$ cat config.mk
export PLATFORM = ihp-sg13g2
export DESIGN_NAME = inst_fetch_stage
export DESIGN_NICKNAME = d
export VERILOG_FILES = /design/src/rtl/cpu_defs_pkg.sv /design/src/rtl/inst_fetch_stage_if_id_reg.sv /design/src/rtl/inst_fetch_stage.sv
export SDC_FILE = /design/constraint.sdc
export NUM_CORES = 1
export LEC_CHECK = 0
export BUFFER_PORTS_ARGS = -buffer_cell sg13g2_buf_2
export CAP_MARGIN = 20
export CELL_PAD_IN_SITES_DETAIL_PLACEMENT = 1
export CELL_PAD_IN_SITES_GLOBAL_PLACEMENT = 2
export CORE_MARGIN = 20
export CORE_UTILIZATION = 29
export DETAILED_ROUTE_END_ITERATION = 8
export GPL_TIMING_DRIVEN = 0
export PLACE_DENSITY_LB_ADDON = 0.08
export REMOVE_ABC_BUFFERS = 1
export SYNTH_ARGS = -nofsm -noshare
export SYNTH_HDL_FRONTEND = slang
export SYNTH_SLANG_ARGS = --single-unit
$ cat constraint.sdc
create_clock -name clk -period 1.34 [get_ports clk]
set_input_delay 0.201 -clock clk [delete_from_list [all_inputs] [get_ports clk]]
set_output_delay 0.201 -clock clk [all_outputs]
set_load 0.01 [all_outputs]
$ cat src/rtl/cpu_defs_pkg.sv
// Shared CPU pipeline definitions: instruction/address widths, reset PC and fetch step.
// Imported by the fetch stage and by the reusable pipeline registers.
package cpu_defs_pkg;

    localparam int          INST_W       = 32;
    localparam int          DEF_ADDR_W   = 32;
    localparam logic [31:0] NOP_INST     = 32'h0000_0000;
    localparam logic [31:0] DEF_RESET_PC = 32'h0000_0000;
    localparam int          PC_STEP      = 4;

endpackage

$ cat src/rtl/inst_fetch_stage_if_id_reg.sv
// IF/ID pipeline register with flush, hold and bubble control (flush > hold > load > bubble).
// Optional macro FETCH_ALIGN_CHK_EN adds the address-error flag alongside the instruction.
module if_id_reg
    import cpu_defs_pkg::*;
#(
    parameter int ADDR_W = DEF_ADDR_W
) (
    input  logic              clk,
    input  logic              rst,
    input  logic              flush_i,
    input  logic              hold_i,
    input  logic              load_i,
    input  logic [ADDR_W-1:0] pc_i,
    input  logic [INST_W-1:0] inst_i,
`ifdef FETCH_ALIGN_CHK_EN
    input  logic              adel_i,
    output logic              adel_o,
`endif
    output logic [ADDR_W-1:0] pc_o,
    output logic [INST_W-1:0] inst_o,
    output logic              valid_o
);

    logic [ADDR_W-1:0] pc_q, pc_d;
    logic [INST_W-1:0] inst_q, inst_d;
    logic              valid_q, valid_d;
`ifdef FETCH_ALIGN_CHK_EN
    logic              adel_q, adel_d;
`endif

    // Flush and bubble both leave a zeroed, invalid entry so downstream sees a clean NOP.
    always_comb begin
        pc_d    = pc_q;
        inst_d  = inst_q;
        valid_d = valid_q;
`ifdef FETCH_ALIGN_CHK_EN
        adel_d  = adel_q;
`endif
        if (flush_i || (!hold_i && !load_i)) begin
            pc_d    = '0;
            inst_d  = NOP_INST;
            valid_d = 1'b0;
`ifdef FETCH_ALIGN_CHK_EN
            adel_d  = 1'b0;
`endif
        end else if (!hold_i) begin
            pc_d    = pc_i;
            inst_d  = inst_i;
            valid_d = 1'b1;
`ifdef FETCH_ALIGN_CHK_EN
            adel_d  = adel_i;
`endif
        end
    end

    always_ff @(posedge clk) begin
        if (rst) begin
            pc_q    <= '0;
            inst_q  <= NOP_INST;
            valid_q <= 1'b0;
`ifdef FETCH_ALIGN_CHK_EN
            adel_q  <= 1'b0;
`endif
        end else begin
            pc_q    <= pc_d;
            inst_q  <= inst_d;
            valid_q <= valid_d;
`ifdef FETCH_ALIGN_CHK_EN
            adel_q  <= adel_d;
`endif
        end
    end

    assign pc_o    = pc_q;
    assign inst_o  = inst_q;
    assign valid_o = valid_q;
`ifdef FETCH_ALIGN_CHK_EN
    assign adel_o  = adel_q;
`endif

endmodule

$ cat src/rtl/inst_fetch_stage.sv
// MIPS IF stage: owns the PC, drives the zero-latency instruction memory and fills IF/ID.
// Optional macro FETCH_ALIGN_CHK_EN flags misaligned fetches through id_adel_o.
module inst_fetch_stage
    import cpu_defs_pkg::*;
#(
    parameter int                ADDR_W   = DEF_ADDR_W,
    parameter logic [ADDR_W-1:0] RESET_PC = ADDR_W'(DEF_RESET_PC)
) (
    input  logic              clk,
    input  logic              rst,
    input  logic              stall_i,
    input  logic              flush_i,
    input  logic [ADDR_W-1:0] flush_pc_i,
    input  logic              branch_taken_i,
    input  logic [ADDR_W-1:0] branch_target_i,
    input  logic [INST_W-1:0] inst_rdata_i,
    output logic              inst_ce_o,
    output logic [ADDR_W-1:0] inst_addr_o,
    output logic [ADDR_W-1:0] id_pc_o,
    output logic [INST_W-1:0] id_inst_o,
`ifdef FETCH_ALIGN_CHK_EN
    output logic              id_adel_o,
`endif
    output logic              id_valid_o
);

    logic [ADDR_W-1:0] pc_q, pc_d;
    logic              ce_q, ce_d;
    logic [INST_W-1:0] fetch_inst;

    // Branches redirect after the delay-slot word is fetched; stall ignores them since ID re-asserts.
    always_comb begin
        pc_d = pc_q;
        ce_d = 1'b1;
        if (flush_i) begin
            pc_d = flush_pc_i;
        end else if (!stall_i && ce_q) begin
            pc_d = branch_taken_i ? branch_target_i : pc_q + ADDR_W'(PC_STEP);
        end
    end

    always_ff @(posedge clk) begin
        if (rst) begin
            pc_q <= RESET_PC;
            ce_q <= 1'b0;
        end else begin
            pc_q <= pc_d;
            ce_q <= ce_d;
        end
    end

`ifdef FETCH_ALIGN_CHK_EN
    logic fetch_adel;
    assign fetch_adel = (pc_q[1:0] != 2'b00);
    assign fetch_inst = fetch_adel ? NOP_INST : inst_rdata_i;
`else
    assign fetch_inst = inst_rdata_i;
`endif

    assign inst_ce_o   = ce_q;
    assign inst_addr_o = pc_q;

    if_id_reg #(
        .ADDR_W (ADDR_W)
    ) u_if_id_reg (
        .clk     (clk),
        .rst     (rst),
        .flush_i (flush_i),
        .hold_i  (stall_i),
        .load_i  (ce_q),
        .pc_i    (pc_q),
        .inst_i  (fetch_inst),
`ifdef FETCH_ALIGN_CHK_EN
        .adel_i  (fetch_adel),
        .adel_o  (id_adel_o),
`endif
        .pc_o    (id_pc_o),
        .inst_o  (id_inst_o),
        .valid_o (id_valid_o)
    );

endmodule

==> run summary, run 1 <==
Critical path arrival - 1540 ps
Share of cells above drive strength 1 - 27.5%
Largest net degree at the start of global routing - 17
Synth top cells by count - 101 x a21oi_1, 100 x nor2_1, 98 x dfrbpq_1, 68 x nor2b_1, 51 x buf_1
Grt total ovfl - 0
Status - complete, but fails checks
Placement Cell Area - 0.0123 mm^2
Die width - 224 um
DR WL/cell - 31.5 um
Final instance area - 0.0136 mm^2
HP Class - input pin to register
Distinct cells, synth - 30
Simple-gate share of the synthesized area - 25.8%
First-pass GRT wire length - 46.9 mm
Core Footprint - 0.0327 mm^2
Num tapcells - 0
CTS clock-pin slew for the worst setup and hold paths - 30 ps
Initial Util - 30.1%
Slew Viols, Final - 0
XOR/XNOR Fraction of Synth Area - 0%
Area fraction in compound gates after synthesis - 17.5%
Clk_skew - 15.8 ps
Chip height - 224 um
DPL Wire Length - 25.5 mm
Minimum clock period - 1360 ps
Worst setup SP type - register
1st-iter DRT viols - 227
Hold-fix buffers at CTS - 0
Fin nets - 1104
Combinational family with the most area after synthesis - simple AND/OR/NAND/NOR gates
CTS tree - built
Final ANT Viol Nets - 0
Slew HR - 84.6%
Synth top area cells - dfrbpq_1 49%, a21oi_1 9.3%, nor2_1 7.4%, nor2b_1 6.3%, buf_1 3.8%
Total power per unit cell area - 565 mW/mm^2
H-tree depth - 4
Grt Metal2 use - 20.5%
Post-synth top flop - dfrbpq_1
Clock Latency Late Sink - 310 ps
Final setup fails - 1
Syn avg cell area - 15.3 um^2
GPL Wtd Cong - 0.593
Pins over their fanout limit - 1
CTS buffer count - 17
Metal3 usage - 13.7%
Mux cell area share after synthesis - 1.29%
RSZ-0062 raised after global routing - true
Flops & latches, synth - 98
Via count - 5524
Die area - 0.0502 mm^2
Worst-Margin Slew - 386 ps
Placement Rows - 47
Diodes inserted - 0
Critical path capture point type - register
Fmax - 738 MHz
CTS Root Cell - buf_8
Synth Cell Area - 0.00983 mm^2
Non-Filler Instances - 1015
Inst Count DP - 948
Post-Syn Instances - 641
IO Count - 199
Top-count cell post-synth - a21oi_1
Failing checks - fanout limit, setup timing
GR peak layer - Metal2
LEAKAGE - 1170 nW
WS Path Type - register to register
Critical path required time - 1530 ps
Wirelength, routed - 32.0 mm
Final hold vios - 0
Final worst path period share - 101%
Initial antenna violation count - 0
Remaining DRCs - 0
Vias in the first global route - 6048
Clk buf depth - 2
Top cell type by total area after synthesis - dfrbpq_1
DR pass1 iterations - 4
Core Util, Final - 41.8%
CTS sink cnt - 98
Peak supply drop - 0.00992 V
Vias per cell - 5.44
Final setup margin - -15.2 ps
Max cap viols - 0
GR Metal4 Demand/Resource - 0.226%
Area added between synthesis and finish - 38.8%
Post-synth top area share - 48.9%
Seq/Total Area, Yosys - 48.9%
Yosys warnings - 1
Tot GR Track Use - 8.41%
Port Buffers - 198
CP max FO - 4
## cell type report
class,instances,area [um^2]
Clock buffer,17,749
Clock inverter,14,76.2
Fill cell,2370,19000
Inverter,13,70.8
Multi-Input combinational cell,466,4440
Sequential cell,98,4820
Tie cell,98,711
Timing Repair Buffer,309,2770
## metal layers
metal   share of wire (%)  routed length, um
Metal2                 52              16800
Metal4                1.6                510
Metal5                  0                  0
Metal3                 46              14700
## critical path, cell delays in order, from the launching register on
cell and delay, ps:
dfrbpq_2 190, nand4_1 140, buf_4 120, nor4_2 120, buf_2 140, buf_8 80, and4_1 180, mux2_1 170
a21o_1 110
## sequential cells by signal, indices dropped and copies added, names as in the netlist
register,cells
u_if_id_reg.valid_o,1
inst_ce_o,1
u_if_id_reg.pc_o,32
inst_addr_o,32
u_if_id_reg.inst_o,32
## final timing paths
check                                    from                                to  slack, ps  cells past startpoint
max               inst_addr_o[5]$_SDFFE_PP0P_      inst_addr_o[16]$_SDFFE_PP0P_        -20                      8
min reg2reg  u_if_id_reg.valid_o$_SDFFE_PP0N_  u_if_id_reg.valid_o$_SDFFE_PP0N_        300                      2
max reg2reg       inst_addr_o[5]$_SDFFE_PP0P_      inst_addr_o[16]$_SDFFE_PP0P_        -20                      8
min                             flush_pc_i[2]       inst_addr_o[2]$_SDFFE_PP0P_         90                      3
## cells in the final DEF (no fill, tap or decap), types with 3 or more instances in the layout
cell type,synthesis,final
a21o_1,15,15
a21oi_1,101,99
a221oi_1,13,13
a22oi_1,16,16
and2_1,13,13
and3_1,6,6
and4_1,5,4
buf_1,51,73
buf_16,2,16
buf_2,9,226
buf_4,0,5
buf_8,1,6
dfrbpq_1,98,87
dfrbpq_2,0,11
inv_1,13,27
mux2_1,7,7
nand2_1,16,16
nand2b_1,11,11
nand3_1,22,22
nand3b_1,3,3
nand4_1,11,11
nor2_1,100,97
nor2_2,0,3
nor2b_1,68,67
nor3_1,17,14
nor3_2,1,4
nor4_1,5,4
nor4_2,3,4
o21ai_1,28,28
tiehi,1,98
## stage by stage
stage	TNS, ps	hold slack [ps]	worst slack [ps]	power, mW
after global routing	-580	60.5	-103	8.00
final	-15.2	94.4	-15.2	7.70
after floorplan	-40800	254	-623	4.48
after CTS	-56.8	79.9	-36.6	7.76
after detailed placement	-48520	289	-737	4.90
after global placement	-249260	285	-3040	4.83
## cell families (layout without fill, tap and decap cells)
family          Yosys count  after routing
compound gates          173            173
buf+inv                  76            353
flops                    98             98
mux                       7              7
other cells               1             98
simple gates            286            286
## where the power goes
| group | internal, mW | switching [mW] | total, mW |
|---|---|---|---|
| clock network | 1.82 | 0.979 | 2.80 |
| registers | 4.09 | 0.0695 | 4.16 |
| logic | 0.327 | 0.412 | 0.739 |
| total | 6.24 | 1.46 | 7.70 |
## timing repair
action,in CTS,in global routing
endpoints found under the setup margin,88,38
setup buffers,21,17
resized for setup,40,22
gates cloned,0,0
pin swaps,7,20
Power figures use the tool's default switching activity.
==> run 2: changes to the inputs <==
--- a/config.mk
+++ b/config.mk
@@ -5,13 +5,13 @@
 export SDC_FILE = /design/constraint.sdc
 export NUM_CORES = 1
 export LEC_CHECK = 0
-export BUFFER_PORTS_ARGS = -buffer_cell sg13g2_buf_2
 export CAP_MARGIN = 20
 export CELL_PAD_IN_SITES_DETAIL_PLACEMENT = 1
 export CELL_PAD_IN_SITES_GLOBAL_PLACEMENT = 2
 export CORE_MARGIN = 20
-export CORE_UTILIZATION = 29
+export CORE_UTILIZATION = 35
 export DETAILED_ROUTE_END_ITERATION = 8
+export DONT_BUFFER_PORTS = 1
 export GPL_TIMING_DRIVEN = 0
 export PLACE_DENSITY_LB_ADDON = 0.08
 export REMOVE_ABC_BUFFERS = 1
==> run 2 against run 1 <==
The flow still finishes with violations (fanout limit, setup timing). Setup slack lost 22 ps. Via count shrank 17%. Cell count shrank 25%. Global-route usage is essentially flat. Clock skew shrank 8.1 ps. Non-clock buffer count shrank 254. Worst hold slack lost 82 ps. First-iteration DRC count shrank 24%. Sequential share of layout area grew 7.0 points. Register-to-register slack lost 20 ps. Die area shrank 14%.
==> run summary, run 2 (synthesized netlist as in run 1, its figures left out) <==
Total power per unit cell area - 649 mW/mm^2 (+15%)
Critical path arrival - 1560 ps (+20 ps)
CP Cell Sequence - nand3_1 -> nor4_2 -> buf_4 -> buf_8 -> and4_1 -> mux2_1 -> a21o_1
First-pass GRT wire length - 38.9 mm (-17%)
DR pass1 iterations - 4 (unchanged)
Final setup fails - 1 (unchanged)
Clk buf depth - 2 (unchanged)
DR WL Metal4 - 160 um (-69%)
Core Util, Final - 42.0% (+0.22 points)
Placement Rows - 43 (-8.5%)
Core Footprint - 0.0272 mm^2 (-17%)
Clk_skew - 7.66 ps (-8.10 ps)
Final ANT Viol Nets - 0 (unchanged)
Share of cells above drive strength 1 - 8.80% (-19 points)
Remaining DRCs - 0 (unchanged)
Failing checks - fanout limit, setup timing
Setup TNS - -36.9 ps (-21.7 ps)
DPL Wire Length - 20.1 mm (-21%)
Die area - 0.0431 mm^2 (-14%)
Num tapcells - 0 (unchanged)
Wirelength, routed - 27.3 mm (-15%)
CTS buffer count - 17 (unchanged)
Final worst path period share - 103% (+1.6 points)
Inst Count DP - 703 (-26%)
RSZ-0062 raised after global routing - true
Fin nets - 850 (-23%)
GPL Wtd Cong - 0.549 (-7.5%)
Die width - 208 um (-7.4%)
Diodes inserted - 0 (unchanged)
Peak supply drop - 0.00920 V (-7.3%)
Worst setup SP type - register
CTS tree - built
PnR Total Power - 7.39 mW (-4.0%)
Most common cell after layout, fill and taps aside - a21oi_1
Max cap viols - 0 (unchanged)
Critical path required time - 1520 ps (about the same)
Reg2reg setup slack - -40 ps (-20 ps)
Port Buffers - 0 (-100%)
Slowest stage cell on the critical path - dfrbpq_2
Worst-Margin Slew - 371 ps (-15.1 ps)
CTS sink cnt - 98 (unchanged)
Metal3 wire length - 12.7 mm (-13%)
Slew HR - 85.2% (+0.60 points)
Chip height - 208 um (-7.4%)
IO Count - 199 (unchanged)
Area added between synthesis and finish - 16.0%
Vias in the first global route - 4827 (-20%)
Tot GR Track Use - 8.40% (-0.0090 points)
Initial antenna violation count - 0 (unchanged)
Fill cells - 1912 (-19%)
Clock Latency Late Sink - 300 ps (about the same)
HP Class - input pin to register
Final hold vios - 0 (unchanged)
Vias per cell - 6.05 (+11%)
CTS Root Cell - buf_8
Metal2 Routed Length - 14.4 mm (-14%)
Largest net degree at the start of global routing - 133 (+116)
LEAKAGE - 970 nW (-17%)
CTS clock-pin slew for the worst setup and hold paths - 30 ps (about the same)
Fmax - 726 MHz (-1.6%)
Critical path capture point type - register
Slew Viols, Final - 0 (unchanged)
Via count - 4602 (-17%)
Pins over their fanout limit - 1 (unchanged)
1st-iter DRT viols - 172 (-24%)
WS Path Type - register to register
Most frequent cells in the layout - 100 x a21oi_1, 98 x tiehi, 97 x nor2_1
Initial Util - 36.2% (+6.1 points)
Minimum clock period - 1380 ps (+21.7 ps)
Grt total ovfl - 0 (unchanged)
H-tree depth - 4 (unchanged)
Non-Filler Instances - 761 (-25%)
Final setup margin - -36.9 ps (-21.7 ps)
CP max stage delay - 250 ps (+60 ps)
DR WL/cell - 35.9 um (+14%)
CP max FO - 8 (+4)
Status - complete, but fails checks
[run 2: cell types whose count changed in the layout (fill, tap and decap cells not counted), sizes merged]
| cell | delta |
|---|---|
| buf | -256 |
| dlygate4sd3 | +2 |
[run 2: area by class of cell]
cell class	instances	area [um^2]	share of cell area [%]
flip-flops and latches	98	4830	42.3
multi-input cells	466	4430	38.9
clock buffers	17	749	6.57
tie cells	98	711	6.24
repair buffers	55	535	4.70
clock inverters	14	76.2	0.669
inverters	13	70.8	0.621
[run 2: power breakdown]
part	switching [mW]	internal, mW
Combinational	0.228	0.177
Clock	0.951	1.82
Sequential	0.122	4.10
Total	1.30	6.09
[run 2: stage by stage]
stage / setup slack, ps / instance area [um^2] / hold WS [ps]
2_1_floorplan: -623 / 9960 / 254
3_3_place_gp: -2010 / 9960 / 305
3_5_place_dp: -582 / 10200 / 305
4_1_cts: -61.3 / 11300 / 13.0
5_1_grt: -126 / 11400 / 10.7
6_report: -36.9 / 11400 / 12.2
[run 2: final timing paths]
kind / startpoint / endpoint / cells after the start
worst max-delay path: inst_addr_o[10]$_SDFFE_PP0P_ / inst_addr_o[16]$_SDFFE_PP0P_ / 7
worst min-delay path: stall_i / u_if_id_reg.valid_o$_SDFFE_PP0N_ / 1
worst max register to register: inst_addr_o[10]$_SDFFE_PP0P_ / inst_addr_o[16]$_SDFFE_PP0P_ / 7
worst min register to register: u_if_id_reg.valid_o$_SDFFE_PP0N_ / u_if_id_reg.valid_o$_SDFFE_PP0N_ / 2
[run 2: worst max-delay path: cells and delay by family (launching register included)]
kind	cells	cell delay, ps
compound gates	1	110
buf+inv	2	220
simple gates	3	510
flops	1	250
mux	1	170
[run 2: what timing repair did]
action,in CTS,in global routing
setup endpoints to repair,38,27
hold endpoints to repair,17,0
resized for setup,41,8
hold buffers,2,0
setup buffers,18,6
pin swaps,13,13
[run 2: metal layers]
layer,track usage (%),up-vias,share of wire (%)
Metal1,-,2412,-
Metal2,20.6,2162,53
Metal3,13.7,28,47
Metal4,0,0,0.59
Metal5,0,-,0
==> run 3: changes to the inputs <==
==> constraint.sdc (replaced) <==
create_clock -name clk -period 1.34 [get_ports clk]
set_input_delay 0.268 -clock clk [delete_from_list [all_inputs] [get_ports clk]]
set_output_delay 0.268 -clock clk [all_outputs]
set_load 0.01 [all_outputs]
==> run 3 against run 2 <==
The flow still finishes with violations (fanout limit, setup timing). Wire length shrank 0.97%. Worst hold slack improved by 20 ps. Register-to-register slack barely moved. Clock power barely moved. Largest power group unchanged.
==> run summary, run 3 (synthesized netlist as in run 1, its figures left out) <==
Critical path capture point type - register
Core Util, Final - 41.9% (-0.12 points)
Most frequent cells in the layout - 99 x a21oi_1, 98 x tiehi, 97 x nor2_1
Buf+Inv Stages, Crit Path - 3 (+1)
CP top delay family - simple AND/OR/NAND/NOR gates
Final worst path period share - 102% (-0.90 points)
Area added between synthesis and finish - 15.7%
WS Path Type - register to register
Initial antenna violation count - 0 (unchanged)
Vias in the first global route - 4816 (-0.23%)
Grt total ovfl - 0 (unchanged)
Setup TNS - -24.9 ps (+12.0 ps)
Power share of the combinational group - 5.3% (-0.2 points)
Peak supply drop - 0.00918 V (-0.17%)
Most common cell after layout, fill and taps aside - a21oi_1
HP Class - input pin to register
1st-iter DRT viols - 164 (-4.7%)
DR pass1 iterations - 4 (unchanged)
Port Buffers - 0 (unchanged)
Fin nets - 845 (-0.59%)
Final ANT Viol Nets - 0 (unchanged)
Sequential power share - 57.1% (about the same)
CP max FO - 8 (unchanged)
Final setup margin - -24.9 ps (+12.0 ps)
Critical path arrival - 1550 ps (about the same)
Status - complete, but fails checks
Fill cells - 1912 (unchanged)
Int Pwr - 6.09 mW (about the same)
Max cap viols - 0 (unchanged)
CP Cell Sequence - buf_8 -> nand4_1 -> nor4_2 -> buf_4 -> buf_8 -> and4_1 -> mux2_1 -> a21o_1
Clk_skew - 7.88 ps (+0.218 ps)
Via count - 4573 (-0.63%)
Inst Count DP - 703 (unchanged)
Critical path required time - 1520 ps (about the same)
Non-Filler Instances - 756 (-0.66%)
Share of cells above drive strength 1 - 9.13% (+0.32 points)
Largest net degree at the start of global routing - 133 (unchanged)
Vias per cell - 6.05 (about the same)
Switching Fraction - 17.5% (-0.12 points)
Net switching power of the design - 1.29 mW (-0.90%)
Chip height - 208 um (unchanged)
Worst setup SP type - register
DR WL/cell - 35.8 um (-0.32%)
Final hold vios - 0 (unchanged)
Hold-fix buffers at CTS - 0 (-2)
Minimum clock period - 1360 ps (-12.0 ps)
Remaining DRCs - 0 (unchanged)
CTS tree - built
Final setup fails - 1 (unchanged)
CTS Root Cell - buf_8
CP max stage delay - 190 ps (-60 ps)
Tot GR Track Use - 8.35% (-0.057 points)
Slew Viols, Final - 0 (unchanged)
Die width - 208 um (unchanged)
CTS clock-pin slew for the worst setup and hold paths - 30 ps (about the same)
Failing checks - fanout limit, setup timing
Total power per unit cell area - 649 mW/mm^2 (about the same)
RSZ-0062 raised after global routing - true
Die area - 0.0431 mm^2 (unchanged)
CP dominant cell by count - buf_8
Slew HR - 85.5% (+0.32 points)
GPL Wtd Cong - 0.549 (unchanged)
Fmax - 733 MHz (+0.88%)
First-pass GRT wire length - 38.7 mm (-0.61%)
Placement Rows - 43 (unchanged)
Clk buf depth - 2 (unchanged)
Pins over their fanout limit - 1 (unchanged)
Core Footprint - 0.0272 mm^2 (unchanged)
Worst-Margin Slew - 363 ps (-7.90 ps)
LEAKAGE - 972 nW (+0.25%)
IO Count - 199 (unchanged)
Num tapcells - 0 (unchanged)
Clk network pwr share - 37.6% (about the same)
Initial Util - 36.2% (unchanged)
CTS buffer count - 17 (unchanged)
Slowest stage cell on the critical path - dfrbpq_1
Wirelength, routed - 27.0 mm (-0.97%)
Diodes inserted - 0 (unchanged)
CTS sink cnt - 98 (unchanged)
DPL Wire Length - 20.1 mm (unchanged)
Clock Latency Late Sink - 300 ps (about the same)
H-tree depth - 4 (unchanged)
## run 3: cell count changes in the layout (fill, tap and decap cells not counted)
cell / previous run / this run
buf_1: 30 / 26
buf_8: 4 / 5
dlygate4sd3_1: 2 / 0
a21oi_1: 100 / 99
a21oi_2: 1 / 2
## run 3: what timing repair did
action	CTS	global route
setup buffers	18	6
setup endpoints to repair	38	27
gates resized for setup	41	11
pin swaps	13	16
## run 3: worst reg2reg max path: cells and delay by family (launching register included)
family	cells	stage delay, ps
AND/OR/NAND/NOR	3	470
multiplexers	1	170
AO/OA/AOI/OAI	1	110
buffers and inverters	3	300
flip-flops	1	190
## run 3: path summary, 6_finish.rpt
check	startpoint	endpoint	slack, ps	cells past startpoint
max	inst_addr_o[2]$_SDFFE_PP0P_	inst_addr_o[16]$_SDFFE_PP0P_	-20	8
min	rst	inst_addr_o[13]$_SDFFE_PP0P_	30	1
max reg2reg	inst_addr_o[2]$_SDFFE_PP0P_	inst_addr_o[16]$_SDFFE_PP0P_	-20	8
min reg2reg	u_if_id_reg.valid_o$_SDFFE_PP0N_	u_if_id_reg.valid_o$_SDFFE_PP0N_	330	2
## run 3: cell type report
cell class	count	area, um^2	share of cell area (%)
multi-input combinational	466	4430	39.0
sequential	98	4830	42.5
timing repair buffer	50	497	4.37
inverter	13	70.8	0.623
tie	98	711	6.26
clock inverter	14	76.2	0.670
clock buffer	17	749	6.59
## run 3: metrics by stage
step                area, um^2  hold WS (ps)  power, mW  setup slack, ps
detailed placement       10200           338       4.62             -582
CTS                      11300          39.5       7.45            -61.3
finish                   11400          32.4       7.38            -24.9
global route             11400          27.2       7.63             -126
floorplan                 9960           298       4.48             -681
global placement          9960           336       4.59            -2080
## run 3: metal layers
| metal | vias to the layer above | wire (um) | GRT usage [%] |
|---|---|---|---|
| Metal1 | 2406 | - | - |
| Metal4 | 0 | 329 | 0 |
| Metal5 | - | 0 | 0 |
| Metal2 | 2118 | 14200 | 20.5 |
| Metal3 | 49 | 12500 | 13.6 |
## run 3: power by group through the flow
stage / sequential (mW) / combinational (mW) / clock, mW
2_1_floorplan: 4.20 / 0.277 / 0
3_3_place_gp: 4.26 / 0.338 / 0
3_5_place_dp: 4.25 / 0.373 / 0
4_1_cts: 4.22 / 0.388 / 2.84
5_1_grt: 4.23 / 0.443 / 2.96
6_report: 4.22 / 0.391 / 2.77
